===== src/rtl/uart_cmd_pkg.sv =====
// Shared types, ASCII constants and byte classifiers for the UART command decoder.
package uart_cmd_pkg;

    typedef enum logic [2:0] {
        ST_IDLE    = 3'd0,
        ST_ADDR    = 3'd1,
        ST_DATA    = 3'd2,
        ST_TERM    = 3'd3,
        ST_DISCARD = 3'd4
    } state_e;

    typedef enum logic [1:0] {
        ERR_UNKNOWN_CMD = 2'd0,
        ERR_BAD_HEX     = 2'd1,
        ERR_BAD_TERM    = 2'd2,
        ERR_TIMEOUT     = 2'd3
    } err_code_e;

    localparam logic [7:0] ASCII_CR    = 8'h0D;
    localparam logic [7:0] ASCII_LF    = 8'h0A;
    localparam logic [7:0] ASCII_SPACE = 8'h20;
    localparam logic [7:0] ASCII_W_UC  = 8'h57;
    localparam logic [7:0] ASCII_W_LC  = 8'h77;

    function automatic logic is_hex(input logic [7:0] b);
        return ((b >= 8'h30) && (b <= 8'h39)) ||
               ((b >= 8'h41) && (b <= 8'h46)) ||
               ((b >= 8'h61) && (b <= 8'h66));
    endfunction

    function automatic logic is_term(input logic [7:0] b);
        return (b == ASCII_CR) || (b == ASCII_LF);
    endfunction

    function automatic logic is_cmd(input logic [7:0] b);
        return (b == ASCII_W_UC) || (b == ASCII_W_LC);
    endfunction

    // Only meaningful when is_hex(b) is true.
    function automatic logic [3:0] hex_nibble(input logic [7:0] b);
        logic [7:0] v;
        if (b <= 8'h39)      v = b - 8'h30;
        else if (b <= 8'h46) v = b - 8'h37;
        else                 v = b - 8'h57;
        return v[3:0];
    endfunction

endpackage


===== src/rtl/uart_cmd_decoder_counter.sv =====
// Free-running up-counter with synchronous clear; used for the inter-byte timeout.
module uart_cmd_decoder_counter #(
    parameter int unsigned WIDTH = 8
) (
    input  logic             clk,
    input  logic             i_clear,
    input  logic             i_en,
    output logic [WIDTH-1:0] o_count
);

    always_ff @(posedge clk) begin
        if (i_clear)   o_count <= '0;
        else if (i_en) o_count <= o_count + WIDTH'(1);
    end

endmodule


===== src/rtl/uart_cmd_decoder.sv =====
// Parses "W<a><h..h><CR|LF>" byte streams into register-write strobes with
// error reporting and resynchronisation on the next line terminator.
module uart_cmd_decoder
    import uart_cmd_pkg::*;
#(
    parameter int unsigned DATA_WIDTH     = 16,
    parameter int unsigned TIMEOUT_CYCLES = 10_000_000
) (
    input  logic                  clk,
    input  logic                  i_reset,
    input  logic [7:0]            i_data,
    input  logic                  i_data_valid,
    output logic [3:0]            o_addr,
    output logic [DATA_WIDTH-1:0] o_wdata,
    output logic                  o_wr,
    output logic                  o_err,
    output logic [1:0]            o_err_code,
    output logic                  o_busy
);

    localparam int unsigned NDIG   = DATA_WIDTH / 4;
    localparam int unsigned DCNT_W = $clog2(NDIG + 1);
    localparam int unsigned CNT_W  = (TIMEOUT_CYCLES > 1) ? $clog2(TIMEOUT_CYCLES) : 1;

    state_e                r_state;
    logic [3:0]            r_addr_sh;
    logic [DATA_WIDTH-1:0] r_data_sh;
    logic [DCNT_W-1:0]     r_dcnt;

    state_e                w_state_nxt;
    logic [3:0]            w_addr_sh_nxt;
    logic [DATA_WIDTH-1:0] w_data_sh_nxt;
    logic [DCNT_W-1:0]     w_dcnt_nxt;
    logic                  w_wr_nxt;
    logic                  w_err_nxt;
    logic [1:0]            w_code_nxt;
    logic [CNT_W-1:0]      w_tcount;
    logic                  w_timeout;
    logic                  w_hex;
    logic                  w_term;
    logic [3:0]            w_nib;

    uart_cmd_decoder_counter #(.WIDTH(CNT_W)) u_timeout_cnt (
        .clk     (clk),
        .i_clear (i_reset | i_data_valid | (r_state == ST_IDLE)),
        .i_en    (r_state != ST_IDLE),
        .o_count (w_tcount)
    );

    // A byte arriving in the same cycle always takes priority over the timeout.
    assign w_timeout = (TIMEOUT_CYCLES != 0) && !i_data_valid &&
                       (w_tcount == CNT_W'(TIMEOUT_CYCLES - 1));
    assign w_hex  = is_hex(i_data);
    assign w_term = is_term(i_data);
    assign w_nib  = hex_nibble(i_data);

    always_ff @(posedge clk) begin
        if (i_reset) begin
            r_state    <= ST_IDLE;
            r_addr_sh  <= '0;
            r_data_sh  <= '0;
            r_dcnt     <= '0;
            o_addr     <= '0;
            o_wdata    <= '0;
            o_wr       <= 1'b0;
            o_err      <= 1'b0;
            o_err_code <= '0;
            o_busy     <= 1'b0;
        end else begin
            r_state    <= w_state_nxt;
            r_addr_sh  <= w_addr_sh_nxt;
            r_data_sh  <= w_data_sh_nxt;
            r_dcnt     <= w_dcnt_nxt;
            o_wr       <= w_wr_nxt;
            o_err      <= w_err_nxt;
            o_err_code <= w_code_nxt;
            o_busy     <= (w_state_nxt != ST_IDLE);
            if (w_wr_nxt) begin
                o_addr  <= r_addr_sh;
                o_wdata <= r_data_sh;
            end
        end
    end

    always_comb begin
        w_state_nxt   = r_state;
        w_addr_sh_nxt = r_addr_sh;
        w_data_sh_nxt = r_data_sh;
        w_dcnt_nxt    = r_dcnt;
        w_wr_nxt      = 1'b0;
        w_err_nxt     = 1'b0;
        w_code_nxt    = o_err_code;
        case (r_state)
            ST_IDLE: begin
                if (i_data_valid) begin
                    if (is_cmd(i_data)) begin
                        w_state_nxt = ST_ADDR;
                    end else if (!w_term && (i_data != ASCII_SPACE)) begin
                        w_err_nxt   = 1'b1;
                        w_code_nxt  = ERR_UNKNOWN_CMD;
                        w_state_nxt = ST_DISCARD;
                    end
                end
            end
            ST_ADDR: begin
                if (i_data_valid) begin
                    if (w_hex) begin
                        w_addr_sh_nxt = w_nib;
                        w_dcnt_nxt    = '0;
                        w_state_nxt   = ST_DATA;
                    end else if (w_term) begin
                        w_err_nxt   = 1'b1;
                        w_code_nxt  = ERR_BAD_TERM;
                        w_state_nxt = ST_IDLE;
                    end else begin
                        w_err_nxt   = 1'b1;
                        w_code_nxt  = ERR_BAD_HEX;
                        w_state_nxt = ST_DISCARD;
                    end
                end else if (w_timeout) begin
                    w_err_nxt   = 1'b1;
                    w_code_nxt  = ERR_TIMEOUT;
                    w_state_nxt = ST_IDLE;
                end
            end
            ST_DATA: begin
                if (i_data_valid) begin
                    if (w_hex) begin
                        w_data_sh_nxt = (r_data_sh << 4) | DATA_WIDTH'(w_nib);
                        w_dcnt_nxt    = r_dcnt + DCNT_W'(1);
                        if (r_dcnt == DCNT_W'(NDIG - 1)) w_state_nxt = ST_TERM;
                    end else if (w_term) begin
                        w_err_nxt   = 1'b1;
                        w_code_nxt  = ERR_BAD_TERM;
                        w_state_nxt = ST_IDLE;
                    end else begin
                        w_err_nxt   = 1'b1;
                        w_code_nxt  = ERR_BAD_HEX;
                        w_state_nxt = ST_DISCARD;
                    end
                end else if (w_timeout) begin
                    w_err_nxt   = 1'b1;
                    w_code_nxt  = ERR_TIMEOUT;
                    w_state_nxt = ST_IDLE;
                end
            end
            ST_TERM: begin
                if (i_data_valid) begin
                    if (w_term) begin
                        w_wr_nxt    = 1'b1;
                        w_state_nxt = ST_IDLE;
                    end else begin
                        w_err_nxt   = 1'b1;
                        w_code_nxt  = ERR_BAD_TERM;
                        w_state_nxt = ST_DISCARD;
                    end
                end else if (w_timeout) begin
                    w_err_nxt   = 1'b1;
                    w_code_nxt  = ERR_TIMEOUT;
                    w_state_nxt = ST_IDLE;
                end
            end
            ST_DISCARD: begin
                if (i_data_valid) begin
                    if (w_term) w_state_nxt = ST_IDLE;
                end else if (w_timeout) begin
                    w_state_nxt = ST_IDLE;
                end
            end
            default: w_state_nxt = ST_IDLE;
        endcase
    end

endmodule

===== config.mk =====
export PLATFORM = ihp-sg13g2
export DESIGN_NAME = uart_cmd_decoder
export DESIGN_NICKNAME = d
export VERILOG_FILES = /design/src/rtl/uart_cmd_pkg.sv /design/src/rtl/uart_cmd_decoder_counter.sv /design/src/rtl/uart_cmd_decoder.sv
export SDC_FILE = /design/constraint.sdc
export NUM_CORES = 1
export LEC_CHECK = 0
export BUFFER_PORTS_ARGS = -buffer_cell sg13g2_buf_2
export CORE_ASPECT_RATIO = 0.5
export CORE_MARGIN = 20
export CORE_UTILIZATION = 60
export CTS_CLUSTER_DIAMETER = 100
export DETAILED_ROUTE_END_ITERATION = 7
export MAX_ROUTING_LAYER = Metal4
export PLACE_DENSITY = 0.88
export SETUP_SLACK_MARGIN = 0.15
export SLEW_MARGIN = 20
export SYNTH_ARGS = -nofsm -noshare
export SYNTH_HDL_FRONTEND = slang
export SYNTH_SLANG_ARGS = --single-unit
export TNS_END_PERCENT = 1

===== constraint.sdc =====
create_clock -name clk -period 2 [get_ports clk]
set_input_delay 0.1 -clock clk [delete_from_list [all_inputs] [get_ports clk]]
set_output_delay 0.1 -clock clk [all_outputs]
set_load 0.01 [all_outputs]

==> results by group, run 1 <==
Yosys
  • Synthesis Warnings: 1
  • Synth Register Bits: 75
  • Top cell type's share of synthesized area: about 53%
  • Post-Syn Area: a little under 7000 um^2
  • Post-synth top cells: 84 x nand2_1, 75 x dfrbpq_1, 54 x nor2_1, 41 x a21oi_1, 17 x nor3_1
  • Top-count cell post-synth: nand2_1
  • Gate Count Post-Synth: between 400 and 500
  • Area leader, netlist: dfrbpq_1
  • Main synth FF type: dfrbpq_1
  • Register area share after synthesis: 53.3%
  • Yosys cell types: 30
  • Mapped Avg Cell Area: between 15 and 20 um^2
  • Area contributors post-synth: dfrbpq_1 53%, nand2_1 8.8%, nor2_1 5.7%

Drt
  • Vias/cell: about 5.6
  • DRT Wirelength: approximately 11 mm
  • Post-route ant nets: 0
  • DRT iter0 DRCs: roughly 180
  • Routed len/inst: a little under 20 um
  • Via count: ~3200
  • Pre-antenna DRT Iters: 4
  • Post-route DRC: 0

Floorplan
  • Top Ports: 36
  • Die Span X: 192 um
  • Initial core utilization: around 63%
  • CORE AREA: between 10000 and 15000 um^2
  • Die ar.: about 22000 um^2
  • Placement row count: 19
  • Num tapcells: 0
  • Die height: 116 um

Worst hold path
  • Hold Startpoint: i_reset
  • Min-Delay Path Class: in2reg

Setup path
  • Startpoint types: register
  • CP max FO: 6
  • Start of the worst register-to-register path: u_timeout_cnt.o_count[0]
  • Crit path kind: reg2reg
  • Critical path required time: roughly 2.2 ns
  • CP endpoint kind: register
  • CP Launch Point: u_timeout_cnt.o_count[0]
  • Arr. time, crit path: about 1.7 ns

Power and ir drop
  • Maximum VDD drop: 4.82 mV
  • Leak: 200 nW
  • Psw: approximately 0.00055 W
  • Combinational fraction of design power: approximately 2.4%
  • Clk network pwr share: around 44%
  • P_int: 0.00327 W
  • Power density over cell area: between 400 and 500 nW/um^2
  • Net Sw Frac: 14.3%
  • Sequential fraction of design power: between 50% and 60%

Placed design
  • Port bufs: 35
  • Final GP Congestion: ~0.56
  • Hpwl dp: 8.51 mm
  • DP Cell Count: around 540
  • Pre-CTS setup slack: around 0.3 ns
  • Placed Area: between 7000 and 8000 um^2

Outcome
  • Failing checks: fanout limit
  • Status: complete, but fails checks

Clocking
  • CTS H-tree lvls: 4
  • Bufs on Longest Clock Path: 2
  • Clock Latency Late Sink: 0.29 ns
  • Num CTS Buffers: 17
  • Reg clk slew, reported paths: ~0.030 ns
  • Clock root buffer: buf_8
  • CTS tree: built
  • Clk sinks: 75
  • Setup Fix Bufs, Post-CTS: 0
  • Hold Buf Count CTS: 0
  • CTS resizes: 0

Final layout
  • Utilization after layout: 78.5%
  • Diodes inserted: 0
  • Layout area overhead: 23.7%
  • Fin nets: 572
  • Non-filler cells, final: 564
  • Final instance area: approximately 8500 um^2
  • Share of cells above drive strength 1: a little under a tenth

Timing
  • Pins over their slew limit: 0
  • Min Tclk post-route: approximately 1.6 ns
  • Final worst setup slack: 0.435 ns
  • Slew HR: between 80% and 90%
  • RSZ-0062 raised after global routing: no
  • Final TNS setup: 0 ns
  • Layout Skew: about 0.0066 ns
  • Highest clock rate: around 640 MHz
  • Final period util: around 78%
  • Final setup fails: 0
  • Pins over their fanout limit: 1
  • Worst Tran Pin Value: around 0.42 ns
  • Final hold viol count: 0

Global route
  • Pin count of the biggest net entering global routing: 17
  • Initial antenna violation count: 0
  • Via count of the first global-routing pass: between 3000 and 4000
  • Grt ovf: 0
  • Overall Global Routing Usage: under 10%
  • First-pass GRT wire length: between 15 and 20 mm

Flow run
  • Max-cap violation count: 0
## metrics by stage
step / hold slack, ns / power [W]
5_1_grt: 0.0118 / 0.00391
3_3_place_gp: 0.284 / 0.00214
3_5_place_dp: 0.285 / 0.00214
2_1_floorplan: 0.234 / 0.00212
4_1_cts: 0.0131 / 0.00384
6_report: 0.0290 / 0.00381
## cells in the final DEF (no fill, tap or decap), types with 2 or more instances in the layout
master | synthesis | layout
buf_2 | 6 | 36
nor3_1 | 17 | 17
nor4_1 | 7 | 7
a21oi_1 | 41 | 41
nand3_1 | 14 | 14
and4_1 | 5 | 5
nor2_1 | 54 | 54
buf_1 | 16 | 25
a21o_1 | 3 | 3
or3_1 | 2 | 2
tiehi | 1 | 75
nand3b_1 | 5 | 5
nand2_1 | 84 | 84
or2_1 | 6 | 6
nand2b_1 | 6 | 6
xnor2_1 | 14 | 14
inv_1 | 10 | 15
a221oi_1 | 5 | 5
nand4_1 | 11 | 11
xor2_1 | 12 | 12
buf_16 | 0 | 16
nor2b_1 | 11 | 11
a22oi_1 | 5 | 5
and3_1 | 2 | 2
and2_1 | 6 | 6
o21ai_1 | 8 | 8
dfrbpq_1 | 75 | 75
## registers in the layout, indices dropped and copies added, names as in the netlist, 2 cells and up
signal / cells
o_addr: 4
o_err_code: 2
o_wdata: 16
r_addr_sh: 4
r_data_sh: 16
r_dcnt: 3
r_state: 3
u_timeout_cnt.o_count: 24
## worst max-delay path, cell delays in order, from the launching register on
cell and delay [ns]:
dfrbpq_1 0.22, and4_1 0.24, and3_1 0.17, nand4_1 0.25
and2_1 0.15, a221oi_1 0.23, nand4_1 0.17
## metal layers
metal   vias to the layer above  GRT usage, %  wire [um]
Metal2                     1390          19.1       6280
Metal5                        -             -          0
Metal3                       79          10.5       4480
Metal4                        0             0        415
Metal1                     1702             -          -
## cell type report
cell class | instances | area, um^2
clock inverter | 5 | 27.2
tie | 75 | 544
fill | 443 | 2330
inverter | 10 | 54.4
timing repair buffer | 61 | 508
sequential | 75 | 3670
clock buffer | 17 | 749
multi-input combinational | 321 | 2970
## power groups by stage
stage	registers, W	logic (W)	clock network [W]
finish	0.00204	0.0000916	0.00168
floorplan	0.00206	0.0000600	0
global placement	0.00206	0.0000868	0
CTS	0.00204	0.0000878	0.00171
detailed placement	0.00206	0.0000873	0
global route	0.00204	0.000103	0.00177
## cells by family (layout without fill, tap and decap cells)
logic type | Yosys count | after routing | synth area share (%)
flip-flops | 75 | 75 | 53.3
other | 1 | 75 | 0.105
multiplexers | 1 | 1 | 0.263
XOR/XNOR | 26 | 26 | 5.48
AND/OR/NAND/NOR | 232 | 232 | 28.5
buffers and inverters | 33 | 93 | 3.48
AO/OA/AOI/OAI | 62 | 62 | 8.84
## path summary, 6_finish.rpt
path / endpoint / slack (ns) / cells past startpoint
setup / recovery: o_busy / 0.44 / 6
hold / removal: o_err_code[1] / 0.03 / 2
setup reg to reg: o_busy / 0.44 / 6
hold reg to reg: o_wdata[14] / 0.29 / 2
Power figures use the tool's default switching activity.
==> inputs of run 2 (changes only) <==
--- a/config.mk
+++ b/config.mk
@@ -8,11 +8,11 @@
 export BUFFER_PORTS_ARGS = -buffer_cell sg13g2_buf_2
 export CORE_ASPECT_RATIO = 0.5
 export CORE_MARGIN = 20
-export CORE_UTILIZATION = 60
+export CORE_UTILIZATION = 59
 export CTS_CLUSTER_DIAMETER = 100
 export DETAILED_ROUTE_END_ITERATION = 7
 export MAX_ROUTING_LAYER = Metal4
-export PLACE_DENSITY = 0.88
+export PLACE_DENSITY = 0.87
 export SETUP_SLACK_MARGIN = 0.15
 export SLEW_MARGIN = 20
 export SYNTH_ARGS = -nofsm -noshare
==> constraint.sdc (replaced) <==
create_clock -name clk -period 1.5 [get_ports clk]
set_input_delay 0.075 -clock clk [delete_from_list [all_inputs] [get_ports clk]]
set_output_delay 0.075 -clock clk [all_outputs]
set_load 0.01 [all_outputs]
==> run 2 against run 1 <==
  * The flow still finishes with violations (fanout limit)
  * Hold slack better by 0.11 ns
  * Highest routed layer unchanged
  * Maximum frequency rose by 15%
  * Sequential power increased by 33%
  * Worst setup slack got worse by 0.30 ns
  * Final cell count grew 4.6%
  * Clock power increased by 35%
  * Cell area grew 2.8%
  * Register-to-register slack got worse by 0.30 ns
==> results by group, run 2 (synthesized netlist as in run 1, its figures left out) <==
Outcome
  • Status: complete, but fails checks
  • Failing checks: fanout limit

Floorplan
  • Initial core utilization: 62.9% (-0.60 points)
  • Die ar.: 22500 um^2 (+1.2%)
  • CORE AREA: 11000 um^2 (+0.95%)
  • Placement row count: 19 (unchanged)
  • Top Ports: 36 (unchanged)
  • Die height: 116 um (+0.55%)
  • Num tapcells: 0 (unchanged)
  • Die Span X: 193 um (+0.67%)

Drt
  • DR WL Metal3: 4.95 mm (+11%)
  • DRT Wirelength: 12.1 mm (+8.5%)
  • Routed len/inst: 20.5 um (+3.7%)
  • Vias/cell: 5.63 (+0.15%)
  • Post-route ant nets: 0 (unchanged)
  • Via count: 3322 (+4.8%)
  • DRT iter0 DRCs: 212 (+17%)
  • WL Metal4: 664 um (+60%)
  • Post-route DRC: 0 (unchanged)
  • Metal2 WL: 6.50 mm (+3.6%)
  • Pre-antenna DRT Iters: 4 (unchanged)

Setup path
  • Startpoint types: register
  • Crit path kind: reg2reg
  • CP max FO: 4 (-2)
  • Reg2Reg Setup Slack: 0.14 ns (-0.30 ns)
  • CP endpoint kind: register
  • Arr. time, crit path: 1.53 ns (-0.18 ns)
  • Critical path required time: 1.67 ns (-0.48 ns)
  • Worst r2r path cells: 8 (+2)
  • R2r endpoint: u_timeout_cnt.o_count[17]
  • Start of the worst register-to-register path: u_timeout_cnt.o_count[0]

Final layout
  • Fin nets: 598 (+4.5%)
  • Most common cell after layout, fill and taps aside: nand2_1
  • Share of cells above drive strength 1: 11.4% (+1.8 points)
  • Top flop regs: u_timeout_cnt.o_count (24), o_wdata (16), r_data_sh (16)
  • Largest register FFs: 24 (unchanged)
  • Reg area: 3690 um^2 (+0.35%)
  • Biggest register: u_timeout_cnt.o_count
  • Fill cells: 456 (+2.9%)
  • Multi-input gate area: 2990 um^2 (+0.79%)
  • Layout area overhead: 27.2%
  • Diodes inserted: 0 (unchanged)
  • Non-filler cells, final: 590 (+4.6%)
  • Most frequent cells in the layout: 84 x nand2_1, 75 x tiehi, 68 x dfrbpq_1
  • Final instance area: 8770 um^2 (+2.8%)

Placed design
  • Final GP Congestion: 0.561 (+0.56%)
  • Port bufs: 35 (unchanged)
  • Hpwl dp: 8.60 mm (+0.95%)
  • Placed Area: 7820 um^2 (+0.87%)
  • DP Cell Count: 551 (+1.7%)

Timing
  • Slew HR: 88.7% (+5.3 points)
  • Final TNS setup: 0 ns (unchanged)
  • RSZ-0062 raised after global routing: yes
  • Worst Tran Pin Value: 0.285 ns (-0.133 ns)
  • Final setup fails: 0 (unchanged)
  • Pins over their fanout limit: 1 (unchanged)
  • Final period util: 90.8% (+13 points)
  • Highest clock rate: 734 MHz (+15%)
  • Final hold viol count: 0 (unchanged)
  • Layout Skew: 0.0111 ns (+0.00442 ns)
  • Min Tclk post-route: 1.36 ns (-0.203 ns)
  • Pins over their slew limit: 0 (unchanged)

Flow run
  • Max-cap violation count: 0 (unchanged)

Clocking
  • Num CTS Buffers: 17 (unchanged)
  • Clock root buffer: buf_8
  • CTS tree: built
  • Reg clk slew, reported paths: 0.03 ns (about the same)
  • Bufs on Longest Clock Path: 2 (unchanged)
  • Clk sinks: 75 (unchanged)
  • CTS H-tree lvls: 4 (unchanged)
  • Clock Latency Late Sink: 0.30 ns (about the same)

Worst hold path
  • WHS Path Cells: 4 (+2)
  • Hold Startpoint: i_data[2]
  • Min-Delay Path Class: in2reg
  • WHS Endpoint: r_data_sh[2]

Power and ir drop
  • Tot Pwr: 0.00511 W (+34%)
  • Power density over cell area: 583 nW/um^2 (+30%)
  • Maximum VDD drop: 19.8 mV (+310%)
  • Leak: 188 nW (-5.9%)

Global route
  • First-pass GRT wire length: 19.5 mm (+2.8%)
  • Overall Global Routing Usage: 10.3% (+0.38 points)
  • Initial antenna violation count: 0 (unchanged)
  • Via count of the first global-routing pass: 3338 (+1.9%)
  • Pin count of the biggest net entering global routing: 17 (unchanged)
  • Grt ovf: 0 (unchanged)
[run 2: what timing repair did]
| action | in CTS | in global routing |
|---|---|---|
| pin swaps | 6 | 12 |
| endpoints found under the hold margin | 1 | 0 |
| hold buffers | 1 | 0 |
| gates cloned | 0 | 0 |
| setup buffers | 6 | 10 |
| setup endpoints to repair | 6 | 25 |
| resized for setup | 8 | 4 |
[run 2: worst max path at each step]
stage,from,to,slack [ns],cells past startpoint
after floorplan,u_timeout_cnt.o_count[1],o_busy,0.18,7
after global placement,u_timeout_cnt.o_count[0],o_err_code[1],0.15,7
after detailed placement,u_timeout_cnt.o_count[0],o_err_code[1],0.08,7
after CTS,u_timeout_cnt.o_count[0],u_timeout_cnt.o_count[21],0.14,7
after global routing,u_timeout_cnt.o_count[0],u_timeout_cnt.o_count[20],0.05,8
final,u_timeout_cnt.o_count[0],u_timeout_cnt.o_count[17],0.14,8
[run 2: critical path, cell delays in order (launching register included)]
cell	delay, ns
dfrbpq_2	0.18
and4_2	0.21
buf_2	0.09
nand4_1	0.16
nor4_2	0.19
buf_1	0.13
nand3_1	0.10
xor2_1	0.12
nor2_1	0.06
[run 2: area by class of cell]
class	instances	share of cell area [%]
Clock buffer	17	8.55
Timing Repair Buffer	87	8.11
Sequential cell	75	42.1
Clock inverter	5	0.310
Multi-Input combinational cell	321	34.1
Inverter	10	0.621
Tie cell	75	6.21
[run 2: metrics by stage]
step | util (%) | setup WS (ns) | hold slack [ns]
floorplan | - | 0.177 | 0.209
global placement | 71.3 | 0.145 | 0.261
detailed placement | 71.3 | 0.0764 | 0.274
CTS | 79.2 | 0.139 | 0.120
global route | 80.0 | 0.0461 | 0.137
finish | 80.0 | 0.138 | 0.135
[run 2: power breakdown]
part	total, W	switching [W]	internal (W)
Clock	0.00226	0.000658	0.00160
Sequential	0.00272	0.00000337	0.00272
Combinational	0.000127	0.0000865	0.0000400
[run 2: layer usage]
layer,part of all wire [%],up-vias,GRT usage [%]
Metal2,54,1451,19.2
Metal4,5.5,0,0.197
Metal3,41,119,11.3
Metal1,-,1752,-
Metal5,0,-,-
